--- src/rtl/spi_master_param_if.sv ---
// Host and pin signals of the parametrised SPI master, bundled for port use.
// The master modport is the SPI master's own view; the slave modport is the
// view of whatever drives it (host logic and the SPI slave device).
interface spi_master_param_if #(
  parameter int DATA_W = 8,
  parameter int NUM_SS = 4,
  parameter int DIV_W  = 8
);
  localparam int SS_W = (NUM_SS > 1) ? $clog2(NUM_SS) : 1;

  logic              start;
  logic [1:0]        mode;
  logic              lsb_first;
  logic [DIV_W-1:0]  clkdiv;
  logic [SS_W-1:0]   ss_sel;
  logic [DATA_W-1:0] tx_data;
  logic              busy;
  logic              done;
  logic [DATA_W-1:0] rx_data;
  logic              sclk;
  logic              mosi;
  logic              miso;
  logic [NUM_SS-1:0] ss_n;

  modport master (
    input  start, mode, lsb_first, clkdiv, ss_sel, tx_data, miso,
    output busy, done, rx_data, sclk, mosi, ss_n
  );

  modport slave (
    output start, mode, lsb_first, clkdiv, ss_sel, tx_data, miso,
    input  busy, done, rx_data, sclk, mosi, ss_n
  );
endinterface

--- src/rtl/spi_master_param.sv ---
// Parametrised SPI master running entirely on the system clock. sclk is a
// registered output produced by the FSM, never used as a clock. Frame width,
// slave count and divider width are parameters; mode, bit order, divider and
// slave index are latched per transfer.
module spi_master_param #(
  parameter int DATA_W = 8,
  parameter int NUM_SS = 4,
  parameter int DIV_W  = 8
) (
  input logic                clk,
  input logic                rst,
  spi_master_param_if.master bus
);
  localparam int SS_W  = (NUM_SS > 1) ? $clog2(NUM_SS) : 1;
  localparam int BC_W  = $clog2(DATA_W + 1);
  localparam int IDX_W = $clog2(DATA_W);
  localparam logic [SS_W:0] SS_LIMIT = (SS_W + 1)'(NUM_SS);

  typedef enum logic [2:0] {IDLE, SETUP, LEAD, TRAIL, HOLD} state_t;

  state_t            state;
  logic [DIV_W-1:0]  hcnt;
  logic [DIV_W-1:0]  div_q;
  logic [BC_W-1:0]   bit_cnt;
  logic              cpol_q;
  logic              cpha_q;
  logic              lsb_q;
  logic [DATA_W-1:0] tx_q;
  logic [DATA_W-1:0] rx_sr;
  logic              busy_r;
  logic              done_r;
  logic [DATA_W-1:0] rx_r;
  logic              sclk_r;
  logic              mosi_r;
  logic [NUM_SS-1:0] ss_n_r;

  // Physical bit position of the k-th bit on the wire. Transmit and receive
  // share it, so received bits land where they were sent from.
  function automatic logic [IDX_W-1:0] bit_pos(input logic [BC_W-1:0] k,
                                               input logic lsb);
    logic [BC_W-1:0] p;
    p = lsb ? k : (BC_W'(DATA_W - 1) - k);
    return p[IDX_W-1:0];
  endfunction

  logic            ss_ok;
  logic            accept;
  logic            tick;
  logic            last_bit;
  logic            lead_ev;
  logic            trail_ev;
  logic [BC_W-1:0] bit_nxt;

  assign ss_ok    = {1'b0, bus.ss_sel} < SS_LIMIT;
  assign accept   = (state == IDLE) && bus.start && ss_ok;
  assign tick     = (state != IDLE) && (hcnt == '0);
  assign last_bit = (bit_cnt == BC_W'(DATA_W));
  // Clock edge that moves sclk to its leading (non-idle) level.
  assign lead_ev  = tick && ((state == SETUP) || ((state == TRAIL) && !last_bit));
  // Clock edge that returns sclk to its idle level.
  assign trail_ev = tick && (state == LEAD);
  assign bit_nxt  = bit_cnt + 1'b1;

  // Control FSM: acceptance, half-period timing, sequencing and pin outputs.
  always_ff @(posedge clk or posedge rst) begin
    if (rst) begin
      state   <= IDLE;
      hcnt    <= '0;
      div_q   <= '0;
      bit_cnt <= '0;
      cpol_q  <= 1'b0;
      cpha_q  <= 1'b0;
      lsb_q   <= 1'b0;
      busy_r  <= 1'b0;
      done_r  <= 1'b0;
      rx_r    <= '0;
      sclk_r  <= 1'b0;
      mosi_r  <= 1'b0;
      ss_n_r  <= '1;
    end else begin
      done_r <= 1'b0;
      if (state == IDLE) begin
        // Idle clock level tracks the live CPOL so the bus parks correctly
        // before the first select.
        sclk_r <= bus.mode[1];
        if (accept) begin
          state   <= SETUP;
          hcnt    <= bus.clkdiv;
          div_q   <= bus.clkdiv;
          bit_cnt <= '0;
          cpol_q  <= bus.mode[1];
          cpha_q  <= bus.mode[0];
          lsb_q   <= bus.lsb_first;
          busy_r  <= 1'b1;
          ss_n_r  <= ~(NUM_SS'(1) << bus.ss_sel);
          mosi_r  <= bus.mode[0] ? 1'b0 : bus.tx_data[bit_pos('0, bus.lsb_first)];
        end
      end else if (!tick) begin
        hcnt <= hcnt - 1'b1;
      end else begin
        hcnt <= div_q;
        unique case (state)
          SETUP, TRAIL: begin
            if (lead_ev) begin
              state  <= LEAD;
              sclk_r <= ~cpol_q;
              if (cpha_q) mosi_r <= tx_q[bit_pos(bit_cnt, lsb_q)];
            end else begin
              state <= HOLD;
            end
          end
          LEAD: begin
            state   <= TRAIL;
            sclk_r  <= cpol_q;
            bit_cnt <= bit_nxt;
            // CPHA=0 shifts on trailing edges, but not after the final bit.
            if (!cpha_q && (bit_cnt < BC_W'(DATA_W - 1)))
              mosi_r <= tx_q[bit_pos(bit_nxt, lsb_q)];
          end
          HOLD: begin
            state   <= IDLE;
            hcnt    <= '0;
            bit_cnt <= '0;
            busy_r  <= 1'b0;
            done_r  <= 1'b1;
            rx_r    <= rx_sr;
            ss_n_r  <= '1;
            mosi_r  <= 1'b0;
            sclk_r  <= bus.mode[1];
          end
          default: state <= IDLE;
        endcase
      end
    end
  end

  // Frame data: latch transmit frame at acceptance, capture miso in place on
  // the edge selected by CPHA (leading for CPHA=0, trailing for CPHA=1).
  always_ff @(posedge clk) begin
    if (accept) tx_q <= bus.tx_data;
    if ((lead_ev && !cpha_q) || (trail_ev && cpha_q))
      rx_sr[bit_pos(bit_cnt, lsb_q)] <= bus.miso;
  end

  assign bus.busy    = busy_r;
  assign bus.done    = done_r;
  assign bus.rx_data = rx_r;
  assign bus.sclk    = sclk_r;
  assign bus.mosi    = mosi_r;
  assign bus.ss_n    = ss_n_r;
endmodule

--- src/flat_wrapper.sv ---
// flat-port wrapper written by rule: the top's interface ports become plain ports
module spi_master_param_flat 
#(
  parameter int DATA_W = 8,
  parameter int NUM_SS = 4,
  parameter int DIV_W  = 8
)
  (clk, rst, bus_start, bus_mode, bus_lsb_first, bus_clkdiv, bus_ss_sel, bus_tx_data, bus_miso, bus_busy, bus_done, bus_rx_data, bus_sclk, bus_mosi, bus_ss_n);
  spi_master_param_if #(.DATA_W(DATA_W), .NUM_SS(NUM_SS), .DIV_W(DIV_W)) bus_i ();
  input logic clk;
  input logic rst;
  input wire logic [$bits(bus_i.start)-1:0] bus_start;
  input wire logic [$bits(bus_i.mode)-1:0] bus_mode;
  input wire logic [$bits(bus_i.lsb_first)-1:0] bus_lsb_first;
  input wire logic [$bits(bus_i.clkdiv)-1:0] bus_clkdiv;
  input wire logic [$bits(bus_i.ss_sel)-1:0] bus_ss_sel;
  input wire logic [$bits(bus_i.tx_data)-1:0] bus_tx_data;
  input wire logic [$bits(bus_i.miso)-1:0] bus_miso;
  output wire logic [$bits(bus_i.busy)-1:0] bus_busy;
  output wire logic [$bits(bus_i.done)-1:0] bus_done;
  output wire logic [$bits(bus_i.rx_data)-1:0] bus_rx_data;
  output wire logic [$bits(bus_i.sclk)-1:0] bus_sclk;
  output wire logic [$bits(bus_i.mosi)-1:0] bus_mosi;
  output wire logic [$bits(bus_i.ss_n)-1:0] bus_ss_n;
  assign bus_i.start = bus_start;
  assign bus_i.mode = bus_mode;
  assign bus_i.lsb_first = bus_lsb_first;
  assign bus_i.clkdiv = bus_clkdiv;
  assign bus_i.ss_sel = bus_ss_sel;
  assign bus_i.tx_data = bus_tx_data;
  assign bus_i.miso = bus_miso;
  assign bus_busy = bus_i.busy;
  assign bus_done = bus_i.done;
  assign bus_rx_data = bus_i.rx_data;
  assign bus_sclk = bus_i.sclk;
  assign bus_mosi = bus_i.mosi;
  assign bus_ss_n = bus_i.ss_n;
  spi_master_param #(.DATA_W(DATA_W), .NUM_SS(NUM_SS), .DIV_W(DIV_W)) u_core (.clk(clk), .rst(rst), .bus(bus_i));
endmodule
--- config.mk ---
export PLATFORM = ihp-sg13g2
export DESIGN_NAME = spi_master_param_flat
export DESIGN_NICKNAME = d
export VERILOG_FILES = /design/src/rtl/spi_master_param_if.sv /design/src/rtl/spi_master_param.sv /design/src/flat_wrapper.sv
export SDC_FILE = /design/constraint.sdc
export NUM_CORES = 1
export LEC_CHECK = 0
export BUFFER_PORTS_ARGS = -buffer_cell sg13g2_buf_2
export CELL_PAD_IN_SITES_DETAIL_PLACEMENT = 1
export CELL_PAD_IN_SITES_GLOBAL_PLACEMENT = 2
export CORE_MARGIN = 30
export CORE_UTILIZATION = 24
export CTS_BUF_LIST = sg13g2_buf_16
export DETAILED_ROUTE_END_ITERATION = 16
export PLACE_DENSITY = 0.61
export REMOVE_ABC_BUFFERS = 1
export SLEW_MARGIN = 20
export SYNTH_ARGS = -nofsm -noshare
export SYNTH_HDL_FRONTEND = slang
export SYNTH_SLANG_ARGS = --single-unit
export TNS_END_PERCENT = 50
--- constraint.sdc ---
create_clock -name clk -period 3.3 [get_ports clk]
set_clock_uncertainty 0.1 [all_clocks]
set_input_delay 0.825 -clock clk [delete_from_list [all_inputs] [get_ports clk]]
set_output_delay 0.825 -clock clk [all_outputs]
set_load 0.05 [all_outputs]
==> results of run 1 <==
[cells by family after synthesis]
family          count (synthesis)  share of synthesized area (%)
buf+inv                        40                           5.27
other cells                     1                          0.120
mux                            36                           11.2
compound gates                 85                           14.6
xor+xnor                        4                          0.964
simple gates                  129                           20.7
flops                          58                           47.2
[placed cells by master, fill, tap and decap left out, types with 8 or more instances in the layout]
cell type	instances
a21oi_1	23
inv_1	24
tiehi	16
nand2_1	15
a221oi_1	11
nor3_1	8
buf_16	17
dfrbpq_1	58
nor2b_1	12
buf_2	40
nand3_1	20
o21ai_1	32
buf_1	30
nand2b_1	11
mux2_1	34
a22oi_1	13
nor2_1	22
[registers in the layout, summed over array words and instances, names as in the netlist]
| name | count |
|---|---|
| u_core.bus.busy | 1 |
| u_core.bus.ss_n | 4 |
| u_core.lsb_q | 1 |
| u_core.bus.sclk | 1 |
| u_core.bit_cnt | 4 |
| u_core.bus.mosi | 1 |
| u_core.cpha_q | 1 |
| u_core.div_q | 8 |
| u_core.cpol_q | 1 |
| u_core.bus.rx_data | 8 |
| u_core.hcnt | 8 |
| u_core.state | 3 |
| u_core.bus.done | 1 |
| u_core.rx_sr | 8 |
| u_core.tx_q | 8 |
[metrics by stage]
| stage | power (W) | utilization [%] |
|---|---|---|
| floorplan | 0.00204 | - |
| global placement | 0.00232 | 26.5 |
| global route | 0.00353 | 29.8 |
| CTS | 0.00338 | 29.8 |
| detailed placement | 0.00233 | 26.5 |
| finish | 0.00334 | 29.8 |
[worst max-delay path, cell delays in order]
cell and delay [ps]:
buf_2 60, inv_1 120, buf_1 210, buf_1 220, buf_1 260
[per-layer routing]
| metal | track usage (%) | part of all wire, % | vias to the layer above |
|---|---|---|---|
| Metal1 | - | - | 1471 |
| Metal3 | 6.42 | 45 | 23 |
| Metal2 | 9.54 | 54 | 1281 |
| Metal4 | 0 | 1.0 | 0 |
| Metal5 | 0 | 0 | - |
[cell usage after synthesis (all sizes together) (5+ instances only)]
cell type | count | share of area (%)
mux2 | 35 | 11
buf | 22 | 3.6
a221oi | 11 | 2.7
nor2b | 12 | 1.8
or2 | 6 | 0.90
nand2 | 15 | 1.8
inv | 18 | 1.6
and2 | 7 | 1.1
dfrbpq | 58 | 47
a22oi | 13 | 2.3
nor2 | 23 | 2.8
nand2b | 12 | 1.9
a21o | 5 | 1.1
nor3 | 11 | 2.0
nand3 | 20 | 3.0
nor4 | 10 | 2.5
o21ai | 32 | 4.8
a21oi | 24 | 3.7
[power by group]
part,internal [W],switching [W]
Sequential,0.00128,0.000142
Clock,0.000746,0.000276
Combinational,0.000380,0.000511
Total,0.00240,0.000929
[worst paths after layout]
check,endpoint,slack [ps]
max,u_core.div_q[0],1530
min,u_core.bus.ss_n[2],190
max reg2reg,u_core.rx_sr[5],1560
min reg2reg,u_core.bus.ss_n[2],190
max in group clk,u_core.rx_sr[5],1560
min in group asynchronous,u_core.bus.done,820
[final cells by class]
class / count / area [µm²] / area share (%)
clock buffers: 17 / 771 / 10.6
clock inverters: 6 / 32.7 / 0.448
inverters: 18 / 98.0 / 1.34
multi-input cells: 254 / 2860 / 39.2
flip-flops and latches: 58 / 2840 / 38.9
tie cells: 16 / 116 / 1.59
repair buffers: 70 / 581 / 7.96
==> impl_metrics.env, run 1 <==
export IMPL_dr_first_iter_drc_count=86
export IMPL_nFillCells=1751
export IMPL_syn_area_um2=6020
export IMPL_drc=0
export IMPL_outcome="finished with violations"
export IMPL_routabilityCongestion=0.487
export IMPL_critPathArrivalTime_ps=1690
export IMPL_vias_per_cell=6.32
export IMPL_instances_no_fill=439
export IMPL_finalHoldViolCount=0
export IMPL_wl_metal3_um=5960
export IMPL_synth_flop_cell="dfrbpq_1"
export IMPL_crit_fanout=8
export IMPL_ant_nets=0
export IMPL_worstSetupPathType="input pin to asynchronous set/reset pin"
export IMPL_cts_root_buf="buf_16"
export IMPL_crit_path_start_kind="input pin"
export IMPL_hold_slack_ps=187
export IMPL_tap_cells=0
export IMPL_ios=41
export IMPL_fin_ws_ps=1530
export IMPL_num_vias=2775
export IMPL_drv_slew=0
export IMPL_clk_latency_ps=230
export IMPL_finalSetupViolCount=0
export IMPL_crit_path_end_kind="asynchronous set/reset pin"
export IMPL_cts_buffer_depth=2
export IMPL_max_cap_violations=0
export IMPL_tightest_slew_ps=349
export IMPL_syn_area_per_cell_um2=17.1
export IMPL_wirelength_um=13200
export IMPL_dp_hpwl_um=10400
export IMPL_postPlaceCellArea_um2=6490
export IMPL_wl_per_cell_um=30.2
export IMPL_drive_above_1_share_pct=15.7
export IMPL_critical_path_required_ps=3220
export IMPL_cts_tree="built"
export IMPL_die_area_um2=47700
export IMPL_drt_pass1_iter_count=4
export IMPL_coreArea_um2=24500
export IMPL_finalInstanceArea_um2=7300
export IMPL_power_leakage_nw=1080
export IMPL_ys_types=36
export IMPL_critical_path_startpoint="rst"
export IMPL_numPlacedInstances=416
export IMPL_min_from="u_core.bus.ss_n[2]"
export IMPL_grt_pass1_vias=3076
export IMPL_cts_hold_buffers_added=0
export IMPL_antenna_found_initial=0
export IMPL_dr_wl_metal4_um=135
export IMPL_wl_metal2_um=7150
export IMPL_irDropWorstVdd_mv=4.51
export IMPL_area_delta_synth_final_pct=21.1
export IMPL_grt_total_usage_pct=3.91
export IMPL_htreeDepth=4
export IMPL_ys_ff_latch=58
export IMPL_powerDensity_nw_per_um2=457
export IMPL_grt_pass1_wl_um=20800
export IMPL_violations="fanout limit"
export IMPL_drv_fanout=1
export IMPL_hold_path_class="register to register"
export IMPL_seq_area_frac_synth_pct=47.2
export IMPL_cts_buffers=17
export IMPL_pre_cts_ws_ps=1280
export IMPL_rsz0062_at_grt="no"
export IMPL_r2r_start="u_core.hcnt[0]"
export IMPL_max_slew_margin_pct=86.1
export IMPL_grt_overflow_total=0
export IMPL_antenna_cells=0
export IMPL_yosys_warnings=1
export IMPL_die_h_um=218
export IMPL_die_w_um=218
export IMPL_cts_resized=0
export IMPL_fin_crit_ps=1770
export IMPL_rows=41
export IMPL_fin_tns_setup_ps=0
export IMPL_nets=460
export IMPL_netlist_instances=353
export IMPL_fmax_mhz=566
export IMPL_portBuffers=40
export IMPL_fin_crit_sh_pct=53.6
export IMPL_clk_pin_slew_worst_paths_ps=20
export IMPL_postCtsSetupRepairBufs=0
export IMPL_r2r_cells=6
export IMPL_worstHoldPathCells=2
export IMPL_grt_max_degree=17
export IMPL_initial_utilization_pct=24.6
export IMPL_cts_sinks=58
Note: power is estimated with default switching activity, not from simulation.
==> inputs of run 2 (changes only) <==
--- a/config.mk
+++ b/config.mk
@@ -5,6 +5,7 @@
 export SDC_FILE = /design/constraint.sdc
 export NUM_CORES = 1
 export LEC_CHECK = 0
+export ABC_AREA = 1
 export BUFFER_PORTS_ARGS = -buffer_cell sg13g2_buf_2
 export CELL_PAD_IN_SITES_DETAIL_PLACEMENT = 1
 export CELL_PAD_IN_SITES_GLOBAL_PLACEMENT = 2
@@ -12,7 +13,7 @@
 export CORE_UTILIZATION = 24
 export CTS_BUF_LIST = sg13g2_buf_16
 export DETAILED_ROUTE_END_ITERATION = 16
-export PLACE_DENSITY = 0.61
+export PLACE_DENSITY = 0.66
 export REMOVE_ABC_BUFFERS = 1
 export SLEW_MARGIN = 20
 export SYNTH_ARGS = -nofsm -noshare
==> constraint.sdc (replaced) <==
create_clock -name clk -period 1.4 [get_ports clk]
set_clock_uncertainty 0.1 [all_clocks]
set_input_delay 0.35 -clock clk [delete_from_list [all_inputs] [get_ports clk]]
set_output_delay 0.35 -clock clk [all_outputs]
set_load 0.05 [all_outputs]
==> run 2 against run 1 <==
Compared with the run above: largest power group is now the clock network; the run still ends with fanout limit unresolved; design area is 1.9% lower; via count fell by 4.7%; final cell count up 8.7%; core utilization increased by 2.7 points; sequential power increased by 51%; highest routed layer unchanged.
==> impl_metrics.env, run 2 <==
export IMPL_outcome="finished with violations"
export IMPL_violations="fanout limit"
export IMPL_critical_path_startpoint="u_core.hcnt[3]"
export IMPL_drt_pass1_iter_count=4
export IMPL_irDropWorstVdd_mv=13.3
export IMPL_die_w_um=210
export IMPL_power_leakage_nw=932
export IMPL_drive_above_1_share_pct=23.1
export IMPL_ys_ff_latch=58
export IMPL_synth_flop_cell="dfrbpq_1"
export IMPL_critical_path_required_ps=1390
export IMPL_nFillCells=1580
export IMPL_fin_crit_ps=1360
export IMPL_hold_slack_ps=191
export IMPL_synth_area_top_cells="dfrbpq_1 53%, nand2_1 7.4%, a21oi_1 5.4%, nor2_1 5.3%, inv_1 5.2%"
export IMPL_cts_hold_buffers_added=0
export IMPL_drv_fanout=1
export IMPL_clk_pin_slew_worst_paths_ps=20
export IMPL_die_area_um2=44000
export IMPL_yosysMostFrequentCell="dfrbpq_1"
export IMPL_worstSetupPathType="register to register"
export IMPL_finalSetupViolCount=0
export IMPL_rsz0062_at_grt="yes"
export IMPL_syn_area_per_cell_um2=15.2
export IMPL_layout_commonest_cell="dfrbpq_1"
export IMPL_most_common_layout_cells="56 x dfrbpq_1, 55 x inv_1, 51 x buf_2"
export IMPL_wl_per_cell_um=25.0
export IMPL_ios=41
export IMPL_dr_first_iter_drc_count=77
export IMPL_fin_crit_sh_pct=97.5
export IMPL_ant_nets=0
export IMPL_crit_slowest_cell="dfrbpq_1"
export IMPL_max_cap_violations=0
export IMPL_critPathMaxStageDelay_ps=180
export IMPL_finalHoldViolCount=0
export IMPL_crit_path_end_kind="register"
export IMPL_ys_types=26
export IMPL_tap_cells=0
export IMPL_min_from="u_core.div_q[5]"
export IMPL_crit_chain="inv_2 -> nand4_1 -> nor3_2 -> nand2_2 -> nand2_2 -> nand2b_2 -> nor2_2 -> buf_2 -> nor2_2 -> a21oi_2"
export IMPL_grt_max_degree=17
export IMPL_antenna_cells=0
export IMPL_cts_root_buf="buf_16"
export IMPL_cts_buffer_depth=2
export IMPL_cp_num_buf_inv=2
export IMPL_netlist_instances=355
export IMPL_yosys_warnings=1
export IMPL_clk_latency_ps=210
export IMPL_finalInstanceArea_um2=7160
export IMPL_final_util_pct=32.5
export IMPL_crit_fanout=7
export IMPL_critPathArrivalTime_ps=1360
export IMPL_wirelength_um=11900
export IMPL_max_slew_margin_pct=91.0
export IMPL_nets=498
export IMPL_total_power_w=0.00463
export IMPL_r2r_start="u_core.hcnt[3]"
export IMPL_htreeDepth=4
export IMPL_grt_total_usage_pct=3.74
export IMPL_tightest_slew_ps=226
export IMPL_cts_tree="built"
export IMPL_dp_hpwl_um=9220
export IMPL_synth_top_area_share_pct=52.8
export IMPL_grt_pass1_vias=2891
export IMPL_synth_common_cells="58 x dfrbpq_1, 55 x nand2_1, 51 x inv_1"
export IMPL_coreArea_um2=22000
export IMPL_seq_area_frac_synth_pct=52.8
export IMPL_die_h_um=210
export IMPL_antenna_found_initial=0
export IMPL_drc=0
export IMPL_rows=39
export IMPL_wl_metal3_um=5630
export IMPL_syn_area_um2=5390
export IMPL_cts_buffers=17
export IMPL_crit_path_start_kind="register"
export IMPL_hold_path_class="register to register"
export IMPL_fin_tns_setup_ps=0
export IMPL_routabilityCongestion=0.494
export IMPL_yosysTopAreaCell="dfrbpq_1"
export IMPL_grt_overflow_total=0
export IMPL_portBuffers=40
export IMPL_initial_utilization_pct=24.5
export IMPL_drv_slew=0
export IMPL_num_vias=2645
export IMPL_powerDensity_nw_per_um2=646
export IMPL_postPlaceCellArea_um2=6130
export IMPL_cp_top_family="simple AND/OR/NAND/NOR gates"
export IMPL_fmax_mhz=733
export IMPL_area_delta_synth_final_pct=33.0
export IMPL_dr_wl_metal4_um=97
export IMPL_cts_sinks=58
export IMPL_vias_per_cell=5.55
export IMPL_grt_pass1_wl_um=18600
export IMPL_wl_metal2_um=6180
-- run 2: cell types whose count changed in the layout (fill, tap and decap cells not counted), moves of 7 or more --
cell      change
nand2_1      +35
inv_1        +31
mux2_1       -22
nor2_2       +15
a221oi_1     -11
buf_2        +11
nor2b_1       -9
nand2_2       +8
nor2_1        +7
-- run 2: worst reg2reg max path: stages (launching register included) --
cell and delay (ps):
dfrbpq_1 180, inv_2 50, nand4_1 160, nor3_2 160, nand2_2 120, nand2_2 60, nand2b_2 70, nor2_2 130
buf_2 120, nor2_2 30, a21oi_2 60
-- run 2: layer usage --
| metal | GRT usage (%) | part of all wire (%) | up-vias |
|---|---|---|---|
| Metal1 | - | - | 1438 |
| Metal2 | 8.75 | 52 | 1186 |
| Metal3 | 6.43 | 47 | 21 |
| Metal4 | 0 | 0.81 | 0 |
| Metal5 | 0 | 0 | - |
-- run 2: report_power, final --
group | switching (W) | internal, W | total, W
registers | 0.000000737 | 0.00214 | 0.00214
clock network | 0.000655 | 0.00176 | 0.00241
logic | 0.0000410 | 0.0000297 | 0.0000708
total | 0.000697 | 0.00393 | 0.00463
-- run 2: worst paths after layout --
path | depth (start not counted) | end | slack (ps)
worst max-delay path | 10 | u_core.bit_cnt[1] | 40
worst min-delay path | 2 | u_core.div_q[5] | 190
worst max register to register | 10 | u_core.bit_cnt[1] | 40
worst min register to register | 2 | u_core.div_q[5] | 190
max in group asynchronous | 3 | u_core.bus.rx_data[6] | 520
min in group asynchronous | 2 | u_core.bus.ss_n[1] | 400
-- run 2: kinds of logic (layout without fill, tap and decap cells) --
group,count (synthesis),after routing,synth area share [%]
compound gates,68,68,11.7
xor+xnor,6,6,1.62
buf+inv,60,167,6.67
flops,58,58,52.8
mux,12,12,4.04
other cells,1,16,0.135
simple gates,150,150,23.0
-- run 2: per-stage QoR --
| stage | worst slack [ps] | cells |
|---|---|---|
| after floorplan | -143 | 363 |
| after global placement | 14.4 | 437 |
| after detailed placement | -22.1 | 437 |
| after CTS | -10.9 | 464 |
| after global routing | -58.1 | 477 |
| final | 35.2 | 477 |
-- run 2: timing repair --
item                       4_1_cts  5_1_grt
setup buffers                    4       13
gates resized for setup          0       28
setup endpoints to repair        8       34
pin swaps                        2        9
-- run 2: layout make-up --
type | instances | area [µm²] | share of cell area [%]
Clock buffer | 17 | 771 | 10.8
Sequential cell | 58 | 2840 | 39.7
Clock inverter | 6 | 32.7 | 0.456
Tie cell | 16 | 116 | 1.62
Multi-Input combinational cell | 236 | 2250 | 31.4
Inverter | 53 | 299 | 4.18
Timing Repair Buffer | 91 | 849 | 11.9
==> inputs of run 3 (changes only) <==
--- a/config.mk
+++ b/config.mk
@@ -13,9 +13,10 @@
 export CORE_UTILIZATION = 24
 export CTS_BUF_LIST = sg13g2_buf_16
 export DETAILED_ROUTE_END_ITERATION = 16
+export GPL_TIMING_DRIVEN = 0
 export PLACE_DENSITY = 0.66
 export REMOVE_ABC_BUFFERS = 1
-export SLEW_MARGIN = 20
+export SLEW_MARGIN = 15
 export SYNTH_ARGS = -nofsm -noshare
 export SYNTH_HDL_FRONTEND = slang
 export SYNTH_SLANG_ARGS = --single-unit
==> run 3 against run 2 <==
Compared with the run above: the flow finishes with violations (fanout limit, setup timing); core utilization rose by 0.68 points; fmax fell by 3.3%; worst hold slack barely moved; die area did not move; first-iteration DRC count rose by 19%; count of clock-buffer cells in the layout did not move; sequential cell count did not move; critical path depth rose by 1; critical path type unchanged.
==> impl_metrics.env, run 3 (synthesis gave the netlist of run 2 again) <==
export IMPL_rrSetupSlack_ps=-10
export IMPL_cts_tree="built"
export IMPL_crit_path_start_kind="register"
export IMPL_violations="fanout limit, setup timing"
export IMPL_grt_pass1_vias=2891
export IMPL_coreArea_um2=22000
export IMPL_crit_path_end_kind="register"
export IMPL_critical_path_required_ps=1390
export IMPL_powerDensity_nw_per_um2=631
export IMPL_crit_fanout=3
export IMPL_grtUsagemetal4_pct=0
export IMPL_metal3_usage_pct=6.70
export IMPL_drv_slew=0
export IMPL_tap_cells=0
export IMPL_finalHoldViolCount=0
export IMPL_critPathArrivalTime_ps=1400
export IMPL_cts_hold_buffers_added=0
export IMPL_die_h_um=210
export IMPL_timing_rr_end="u_core.bus.mosi"
export IMPL_tightest_slew_ps=270
export IMPL_most_common_layout_cells="54 x dfrbpq_1, 53 x inv_1, 49 x buf_2"
export IMPL_antenna_found_initial=0
export IMPL_hold_path_end="u_core.div_q[0]"
export IMPL_grt_total_usage_pct=3.96
export IMPL_wl_per_cell_um=25.8
export IMPL_nets=507
export IMPL_fin_crit_sh_pct=101
export IMPL_routabilityCongestion=0.495
export IMPL_die_area_um2=44000
export IMPL_fin_ws_ps=-10.9
export IMPL_outcome="finished with violations"
export IMPL_die_w_um=210
export IMPL_r2r_start="u_core.hcnt[1]"
export IMPL_grt_max_degree=17
export IMPL_clk_pin_slew_worst_paths_ps=20
export IMPL_num_vias=2671
export IMPL_cts_buffers=17
export IMPL_rsz0062_at_grt="yes"
export IMPL_cts_root_buf="buf_16"
export IMPL_clk_latency_ps=210
export IMPL_total_power_w=0.00461
export IMPL_area_delta_synth_final_pct=35.8
export IMPL_ant_nets=0
export IMPL_irDropWorstVdd_mv=12.3
export IMPL_portBuffers=40
export IMPL_numPlacedInstances=421
export IMPL_cts_sinks=58
export IMPL_nFillCells=1612
export IMPL_instances_no_fill=486
export IMPL_fin_crit_ps=1410
export IMPL_max_slew_margin_pct=89.2
export IMPL_grt_pass1_wl_um=19600
export IMPL_pre_cts_ws_ps=-635
export IMPL_cts_buffer_depth=2
export IMPL_wirelength_um=12500
export IMPL_worstSetupPathType="register to register"
export IMPL_drc=0
export IMPL_hold_path_class="register to register"
export IMPL_layout_commonest_cell="dfrbpq_1"
export IMPL_grt_overflow_total=0
export IMPL_dr_wl_metal4_um=93
export IMPL_worstHoldPathCells=2
export IMPL_dr_first_iter_drc_count=92
export IMPL_initial_utilization_pct=24.5
export IMPL_final_util_pct=33.2
export IMPL_vias_per_cell=5.50
export IMPL_wl_metal3_um=5860
export IMPL_dp_hpwl_um=9240
export IMPL_drive_above_1_share_pct=25.9
export IMPL_max_cap_violations=0
export IMPL_top_usage_layer="Metal2"
export IMPL_power_leakage_nw=919
export IMPL_r2r_cells=11
export IMPL_antenna_cells=0
export IMPL_rows=39
export IMPL_wl_metal2_um=6560
export IMPL_min_from="u_core.div_q[0]"
export IMPL_fmax_mhz=709
export IMPL_ios=41
export IMPL_drv_fanout=1
export IMPL_use_metal2_pct=9.42
export IMPL_finalSetupViolCount=2
export IMPL_drt_pass1_iter_count=4
export IMPL_htreeDepth=4
## run 3: changes by cell type in the layout (fill, tap and decap cells not counted), moves of 3 or more
| cell | delta |
|---|---|
| buf_4 | +3 |
| a21oi_2 | +4 |
| a21oi_1 | -4 |
| nand2_1 | -4 |
| nand2_2 | +4 |
| buf_1 | +8 |
## run 3: area by class of cell
| cell class | instances | area [µm²] | area share (%) |
|---|---|---|---|
| clock buffers | 17 | 771 | 10.5 |
| clock inverters | 6 | 32.7 | 0.447 |
| inverters | 53 | 310 | 4.24 |
| multi-input cells | 236 | 2300 | 31.5 |
| flip-flops and latches | 58 | 2850 | 39.0 |
| tie cells | 16 | 116 | 1.59 |
| repair buffers | 100 | 933 | 12.8 |
## run 3: worst max-delay path by stage
stage	start	endpoint	cells after the start
after floorplan	u_core.state[0]	u_core.hcnt[6]	8
after global placement	u_core.state[1]	u_core.hcnt[6]	8
after detailed placement	u_core.state[1]	u_core.bit_cnt[1]	11
after CTS	u_core.hcnt[1]	u_core.rx_sr[6]	11
after global routing	u_core.hcnt[1]	u_core.bus.mosi	11
final	u_core.hcnt[1]	u_core.bus.mosi	11
## run 3: through the flow
stage / hold slack [ps] / TNS (ps) / area (µm²)
after floorplan: 168 / -909 / 5430
after global placement: 177 / -46880 / 5790
after detailed placement: 183 / -27420 / 5920
after CTS: 191 / -64.7 / 7140
after global routing: 204 / -2180 / 7310
final: 191 / -11.4 / 7310
## run 3: per-layer routing
layer / part of all wire (%) / vias to the layer above
Metal1: - / 1453
Metal2: 52 / 1196
Metal3: 47 / 22
Metal4: 0.74 / 0
Metal5: 0 / -
## run 3: worst max-delay path, cell delays in order, from the launching register on
cell,delay (ps)
dfrbpq_2,180
nor2_2,70
nand4_1,170
nor3_2,120
buf_2,110
buf_1,70
nand4_1,120
buf_1,120
nand2_2,40
nand2_1,60
nand2b_1,40
nor2b_1,80
## run 3: what timing repair did
| item | 4_1_cts | 5_1_grt |
|---|---|---|
| gates resized for setup | 37 | 32 |
| endpoints found under the setup margin | 58 | 38 |
| setup buffers | 39 | 15 |
| pin swaps | 13 | 8 |
## run 3: power by group
part / switching (W) / internal [W]
Clock: 0.000646 / 0.00176
Combinational: 0.0000423 / 0.0000233
Sequential: 0.000000816 / 0.00214
Total: 0.000690 / 0.00392
